[config.mk]
export PLATFORM = ihp-sg13g2
export DESIGN_NAME = timer_cnt_ctrl
export DESIGN_NICKNAME = d
export VERILOG_FILES = /design/src/rtl/timer_pkg.sv /design/src/rtl/timer_prescaler.sv /design/src/rtl/timer_cnt_ctrl.sv
export SDC_FILE = /design/constraint.sdc
export NUM_CORES = 1
export LEC_CHECK = 0
export BUFFER_PORTS_ARGS = -buffer_cell sg13g2_buf_2
export CORE_MARGIN = 22
export CORE_UTILIZATION = 45
export CTS_CLUSTER_DIAMETER = 120
export DETAILED_ROUTE_END_ITERATION = 16
export MAX_ROUTING_LAYER = Metal4
export PLACE_DENSITY = 0.7
export SLEW_MARGIN = 20
export SYNTH_ARGS = -nofsm -noshare
export SYNTH_HDL_FRONTEND = slang
export SYNTH_SLANG_ARGS = --single-unit
[constraint.sdc]
create_clock -name clk -period 1.86 [get_ports clk]
set_input_delay 0.093 -clock clk [delete_from_list [all_inputs] [get_ports clk]]
set_output_delay 0.093 -clock clk [all_outputs]
set_load 0.02 [all_outputs]
[src/rtl/timer_pkg.sv]
`default_nettype none
// ============================================================================
//  Module      : timer_pkg
//  Description : Shared types and constants for the timer counter controller.
//                Holds the run/halt state type, the prescaler exponent cap
//                and the bit positions of the two 32-bit TDR words inside the
//                64-bit counter.
//  Revision    : 1.0 - initial release
// ============================================================================
package timer_pkg;

  // Run/halt sequencing states of the counter datapath.
  typedef enum logic [1:0] {
    IDLE = 2'd0,
    RUN  = 2'd1,
    HALT = 2'd2
  } cnt_state_t;

  // Largest legal prescaler exponent (divide by 2^8 = 256).
  localparam int DIV_MAX = 8;

  // TDR word-select constants: each data register covers 32 counter bits.
  localparam int TDR_W      = 32;
  localparam int TDR_LO_LSB = 0;   // TDR0 -> cnt_value[31:0]
  localparam int TDR_HI_LSB = 32;  // TDR1 -> cnt_value[63:32]
  localparam int TDR_BYTES  = TDR_W / 8;

endpackage : timer_pkg
`default_nettype wire

[src/rtl/timer_prescaler.sv]
`default_nettype none
// ============================================================================
//  Module      : timer_prescaler
//  Description : Free-running prescaler for the timer counter. Produces a
//                tick when its count reaches the limit 2^min(div_val,DIV_MAX)-1
//                (limit 0 when the prescaler is disabled).
//  Ports       : clk, rst_n    - clock, synchronous active-low reset
//                en            - count this cycle
//                clr           - zero the prescaler count (priority over en)
//                div_en        - prescaler enable
//                div_val       - prescaler exponent, clamped to DIV_MAX
//                tick          - combinational tick, valid only while en=1
//  Revision    : 1.0 - initial release
// ============================================================================
module timer_prescaler #(
  parameter int DIV_W   = 4,
  parameter int DIV_MAX = 8
) (
  input  logic             clk,
  input  logic             rst_n,
  input  logic             en,
  input  logic             clr,
  input  logic             div_en,
  input  logic [DIV_W-1:0] div_val,
  output logic             tick
);

  // Count width is chosen so the largest limit 2^DIV_MAX-1 just fits.
  localparam int PRE_W = DIV_MAX;
  localparam logic [DIV_W-1:0] DIV_CAP = DIV_W'(DIV_MAX);

  logic [PRE_W-1:0] pre_cnt;
  logic [DIV_W-1:0] shamt;
  logic [PRE_W:0]   lim_pow;
  logic [PRE_W-1:0] limit;

  always_comb begin
    shamt   = (div_val > DIV_CAP) ? DIV_CAP : div_val;
    lim_pow = (PRE_W+1)'(1) << shamt;
    limit   = div_en ? PRE_W'(lim_pow - (PRE_W+1)'(1)) : '0;
    // ">=" rather than "==" so a limit lowered mid-count still fires
    // instead of letting the count run all the way around.
    tick    = en & (pre_cnt >= limit);
  end

  always_ff @(posedge clk) begin
    if (!rst_n) begin
      pre_cnt <= '0;
    end else if (clr) begin
      pre_cnt <= '0;
    end else if (en) begin
      pre_cnt <= tick ? '0 : pre_cnt + PRE_W'(1);
    end
  end

endmodule : timer_prescaler
`default_nettype wire

[src/rtl/timer_cnt_ctrl.sv]
`default_nettype none
// ============================================================================
//  Module      : timer_cnt_ctrl
//  Description : Sequencing controller for the 64-bit APB timer counter.
//                Runs the IDLE/RUN/HALT state machine, the prescaler and the
//                counter update (increment, disable clear, byte-merged TDR
//                software writes).
//  Ports       : clk, rst_n               - clock, synchronous active-low reset
//                timer_en, div_en, div_val- TCR control fields
//                halt_req, dbg_mode       - debug halt request / debug mode
//                tdr0_wr_sel, tdr1_wr_sel - TDR low/high word write strobes
//                wdata, pstrb             - APB write data and byte strobes
//                cnt_value                - current counter value
//                cnt_tick                 - pulse aligned with each increment
//                halt_ack                 - counter is halted
//  Revision    : 1.0 - initial release
// ============================================================================
module timer_cnt_ctrl
  import timer_pkg::*;
#(
  parameter int CNT_W   = 64,
  parameter int DIV_W   = 4,
  parameter int DIV_MAX = 8
) (
  input  logic             clk,
  input  logic             rst_n,
  input  logic             timer_en,
  input  logic             div_en,
  input  logic [DIV_W-1:0] div_val,
  input  logic             halt_req,
  input  logic             dbg_mode,
  input  logic             tdr0_wr_sel,
  input  logic             tdr1_wr_sel,
  input  logic [31:0]      wdata,
  input  logic [3:0]       pstrb,
  output logic [CNT_W-1:0] cnt_value,
  output logic             cnt_tick,
  output logic             halt_ack
);

  cnt_state_t       state;
  logic             timer_en_q;
  logic             halt_c;
  logic             clr;
  logic             tdr_wr;
  logic             pre_en;
  logic             tick;
  logic             inc;
  logic [CNT_W-1:0] cnt_next;

  assign halt_c = halt_req & dbg_mode;
  // Falling edge of timer_en, detected in every state including HALT.
  assign clr    = timer_en_q & ~timer_en;
  assign tdr_wr = tdr0_wr_sel | tdr1_wr_sel;
  // halt_c gates counting directly so the edge on which it rises is frozen.
  assign pre_en = (state == RUN) & ~halt_c;
  // A clear or software write owns the counter for that cycle.
  assign inc    = tick & ~clr & ~tdr_wr;

  timer_prescaler #(
    .DIV_W   (DIV_W),
    .DIV_MAX (DIV_MAX)
  ) u_prescaler (
    .clk     (clk),
    .rst_n   (rst_n),
    .en      (pre_en),
    .clr     (clr | tdr_wr),
    .div_en  (div_en),
    .div_val (div_val),
    .tick    (tick)
  );

  // Run/halt state machine. halt_ack tracks the state being entered so it
  // rises one cycle after halt_c and falls one cycle after it drops.
  always_ff @(posedge clk) begin
    if (!rst_n) begin
      state      <= IDLE;
      timer_en_q <= 1'b0;
      halt_ack   <= 1'b0;
    end else begin
      timer_en_q <= timer_en;
      halt_ack   <= 1'b0;
      case (state)
        IDLE: begin
          if (halt_c) begin
            state    <= HALT;
            halt_ack <= 1'b1;
          end else if (timer_en) begin
            state <= RUN;
          end
        end
        RUN: begin
          if (halt_c) begin
            state    <= HALT;
            halt_ack <= 1'b1;
          end else if (!timer_en) begin
            state <= IDLE;
          end
        end
        HALT: begin
          if (halt_c) begin
            halt_ack <= 1'b1;
          end else if (timer_en) begin
            state <= RUN;
          end else begin
            state <= IDLE;
          end
        end
        default: begin
          state <= IDLE;
        end
      endcase
    end
  end

  // Next counter value: base (cleared or held), then byte-merged writes,
  // then the increment when neither a clear nor a write is present.
  always_comb begin
    cnt_next = clr ? '0 : cnt_value;
    for (int b = 0; b < TDR_BYTES; b++) begin
      if (tdr0_wr_sel && pstrb[b]) begin
        cnt_next[TDR_LO_LSB + 8*b +: 8] = wdata[8*b +: 8];
      end
      if (tdr1_wr_sel && pstrb[b]) begin
        cnt_next[TDR_HI_LSB + 8*b +: 8] = wdata[8*b +: 8];
      end
    end
    if (inc) begin
      cnt_next = cnt_value + CNT_W'(1);
    end
  end

  always_ff @(posedge clk) begin
    if (!rst_n) begin
      cnt_value <= '0;
      cnt_tick  <= 1'b0;
    end else begin
      cnt_value <= cnt_next;
      cnt_tick  <= inc;
    end
  end

endmodule : timer_cnt_ctrl
`default_nettype wire

* Word-level counts from Yosys, hierarchy flattened
Cells that the tools add are included.
** Cells by class
- Add/sub/neg operators :: 3
- $lt $le $gt $ge :: 2
- Equality and inequality tests :: 5
- Shifts and indexed selects :: 1
- Muxes and demuxes :: 21
- Bitwise logic cells :: 13
- Reduce and logical (&&, ||, !) cells :: 21
** Operator list (number)
- $mux 64 :: 2
- $mux 8 :: 10
- $add 64x1->64 const B :: 1
- $reduce_bool 3->1 :: 8
- $mux 2 :: 5
- $add 8x1->8 const B :: 1
- $ge 8x8->1 :: 1
- $logic_and 1x1->1 :: 8
- $shl 1x4->8 const A :: 1
- $sub 8x1->8 const B :: 1
- $and 1x1->1 :: 6
- $ne 3x3->1 const B :: 2
- $pmux 2 s3 :: 1
- $not 1->1 :: 5
- $gt 4x4->1 const B :: 1
- $mux 4 :: 1
- $reduce_and 3->1 :: 1
- $reduce_or 3->1 :: 1
- $eq 2x1->1 const B :: 1
- $eq 2x2->1 const B :: 1
- $logic_not 2->1 :: 1
- $mux 1 :: 2
- $ne 2x2->1 const B :: 1
- $or 1x1->1 :: 2
- 2 further kinds :: 2
** Word-level totals
- Flip-flop bits (word level) :: 77

* Logic depth before layout (Yosys ltp)
- Depth in word-level cells :: 10
- Mapped depth :: 12

* Cells and area by module
A second synthesis with hierarchy kept.
** Second synthesis, totals
- Cell total of the unflattened synthesis :: 711
- Area, all modules :: 10070.1 um2
** By module, submodules not included
- timer_cnt_ctrl :: instances 1, cells an instance 638, area each 9043.1 um2, seq. area each 3380.2 um2
- timer_prescaler :: instances 1, cells an instance 73, area each 1027.0 um2, seq. area each 391.9 um2

* Least setup slack after synthesis
No wires, ideal clock.
- Path type :: flip-flop to flip-flop
- Start :: register cnt_value[2]
- End :: register cnt_value[57]
- Library setup time :: 0.126 ns
- Arrival time :: 1.710 ns
- Required time :: 1.734 ns
- Path slack :: 0.024 ns
- Stages on the path, launching flop included :: 12
- Path buffers :: 3
- Cells stage by stage :: dfrbpq_1 and4_1 buf_8 and4_1 buf_8 nand4_1 nor3_2 buf_8 nand4_1 nor3_2 xnor2_1 o21ai_1
** Between the ends
- Cells in the longest elaborated chain, start to end :: 2
** RTL lines
- from (decl) :: line timer_cnt_ctrl.sv:36 : output logic [CNT_W-1:0] cnt_value,
- from (signal assigned) :: line timer_cnt_ctrl.sv:138 : cnt_value <= cnt_next;
- $add 64x1->64 :: line timer_cnt_ctrl.sv:129 : cnt_next = cnt_value + CNT_W'(1);
- $mux 64 :: line timer_cnt_ctrl.sv:128 : if (inc) begin
Every way passes these cells.
A chain may end at the register's enable or synchronous reset.

* Final worst setup path
- Start :: register cnt_value[3]
- End :: register cnt_value[26]
Same word-level chain as after synthesis.

==> impl_metrics.tcl <==
set metrics [dict create \
    outcome "complete, but fails checks" \
    failed_checks "fanout limit" \
    n_tap_cell 0 \
    dp_cells 866 \
    dp_slack_ns 0.00694 \
    dpl_cell_area_um2 10900 \
    row_count 37 \
    avgRoutedWirePerCell_um 27.9 \
    drtIter0Drc 352 \
    ant_nets 0 \
    ir_worst_vdd_uv 9060 \
    ys.flop_type "dfrbpq_1" \
    p_leak_nw 562 \
    dp_hpwl_um 20000 \
    nNetsFinal 952 \
    viasPerCell 6.22 \
    syn_area_per_cell_um2 14.1 \
    hold_violations 0 \
    setup_viol 0 \
    root_buffer "buf_8" \
    cts_tree "done" \
    drv_fanout 1 \
    clkTransAtPathRegs_ns 0.03 \
    antenna_found_initial 0 \
    final_cell_mix "buf_2 (125), dfrbpq_1 (77), tiehi (77), nand2_1 (62), nor2_1 (60)" \
    grt_usage_pct 13.3 \
    cts.sinks 77 \
    cp.required_ns 2.03 \
    end_kind "flip-flop" \
    grt_pass1_vias 5634 \
    die_h_um 187 \
    worstHoldPathType "input pin to flip-flop" \
    r2r_setup_slack_ns 0.06 \
    relSlewSlack_pct 86.3 \
    grt-ovfl-total 0 \
    cp.arrival_ns 1.97 \
    grt_first_pass_wirelength_um 38800 \
    dr.pass1.iters 5 \
    drive_gt1_share_pct 17.6 \
    fin_cells 905 \
    dr_total_vias 5629 \
    syn_inst 657 \
    routabilityCongestion 0.695 \
    max_freq_ghz 0.556 \
    cts_buffers 17 \
    io_buffers 113 \
    die_area_um2 35100 \
    drv_slew 0 \
    cts_buffer_depth 2 \
    clock_skew_ns 0.00459 \
    final_common_cell "buf_2" \
    pin_count 114 \
    areaGrowthSynthToFinish_pct 30.1 \
    ys_warn_count 1 \
    ys_seq_elements 77 \
    ys_types 33 \
    maxCapViolCount 0 \
    n_fill_cell 1110 \
    grt_start_max_net_pins 17 \
    worst_slack_ns 0.0610 \
    seqCellArea_um2 3770 \
    tns_ns 0 \
    critPathMaxFanout 6 \
    ctsHtreeMaxLevel 4 \
    yosysSeqAreaShare_pct 40.9 \
    min_period_ns 1.80 \
    rsz0062_at_grt "yes" \
    whs_ns 0.0239 \
    netlist_area_um2 9230 \
    initial_utilization_pct 46.2 \
    route.detailed.drc 0 \
    antenna_cells 0 \
    power_density_nw_per_um2 381 \
    die_x_um 187 \
    p_total_mw 4.58 \
    design_area_um2 12000 \
    final_util_pct 60.0 \
    period_share_pct 96.7 \
    core_um2 20000 \
    worstMarginPinSlew_ns 0.344 \
    insertion_delay_ns 0.30 \
    wirelength_um 25300 \
    path_class "flip-flop to flip-flop" \
    multi_input_area_um2 4900 \
    cp-start-kind "flip-flop" \
]
state kept, by name, indices dropped and copies added (netlist names):
signal,cells
state,2
timer_en_q,1
halt_ack,1
u_prescaler.pre_cnt,8
cnt_tick,1
cnt_value,64
cells in the mapped netlist, types with 7 or more instances:
library cell | n | share of area [%]
dfrbpq_1 | 77 | 41
nand2_1 | 62 | 4.9
nor2_1 | 61 | 4.8
o21ai_1 | 53 | 5.2
a21oi_1 | 45 | 4.4
nand3_1 | 43 | 4.2
buf_1 | 41 | 3.2
and2_1 | 37 | 3.6
a22oi_1 | 36 | 4.2
inv_1 | 29 | 1.7
nand4_1 | 22 | 2.6
nor3_1 | 18 | 1.8
nor2b_1 | 15 | 1.5
nor4_1 | 15 | 1.8
xnor2_1 | 12 | 1.9
a221oi_1 | 11 | 1.7
nand3b_1 | 10 | 1.4
a21o_1 | 9 | 1.2
xor2_1 | 9 | 1.4
and3_1 | 7 | 0.96
path summary, 6_finish.rpt:
kind	from	to	depth (start not counted)
worst min-delay path	wdata[27]	cnt_value[59]	3
worst max register to register	cnt_value[3]	cnt_value[26]	9
worst min register to register	cnt_value[16]	cnt_value[16]	2
worst max-delay path	cnt_value[3]	cnt_value[26]	9
worst max-delay path, stage by stage, from the launching register on:
cell and delay, ns:
dfrbpq_1 0.20, and4_1 0.24, nand4_1 0.14, buf_1 0.16, nor2_2 0.16, nand3_1 0.21
buf_1 0.15, nor3_1 0.13, mux2_1 0.20, a21oi_1 0.08
timing repair:
action                                 in CTS  in global routing
pin swaps                                   1                  5
resized for setup                           0                  9
setup endpoints to repair                   4                 31
setup buffers                               1                  5
hold buffers                               13                  0
endpoints found under the hold margin      15                  0
per-layer routing:
layer   routed length (µm)  vias to the layer above  GRT usage (%)
Metal2               12600                     2561           24.1
Metal5                   0                        -              -
Metal3               11000                      268           14.6
Metal4                1690                        0          0.682
Metal1                   -                     2800              -
cell families after synthesis:
kind of cell / synth area share, %
buf+inv: 6.25
compound gates: 16.8
xor+xnor: 3.30
flops: 40.9
other cells: 0.0786
simple gates: 31.7
mux: 0.983
power breakdown:
group | internal, mW | switching, mW
registers | 2.32 | 0.0439
logic | 0.143 | 0.220
clock network | 1.29 | 0.562
total | 3.75 | 0.826
final cells by class:
cell class | count | area share [%]
sequential | 77 | 31.4
tie | 77 | 4.65
timing repair buffer | 201 | 15.4
clock inverter | 3 | 0.136
multi-input combinational | 501 | 40.8
clock buffer | 17 | 6.24
inverter | 29 | 1.33
Note: power is estimated with default switching activity, not from simulation.
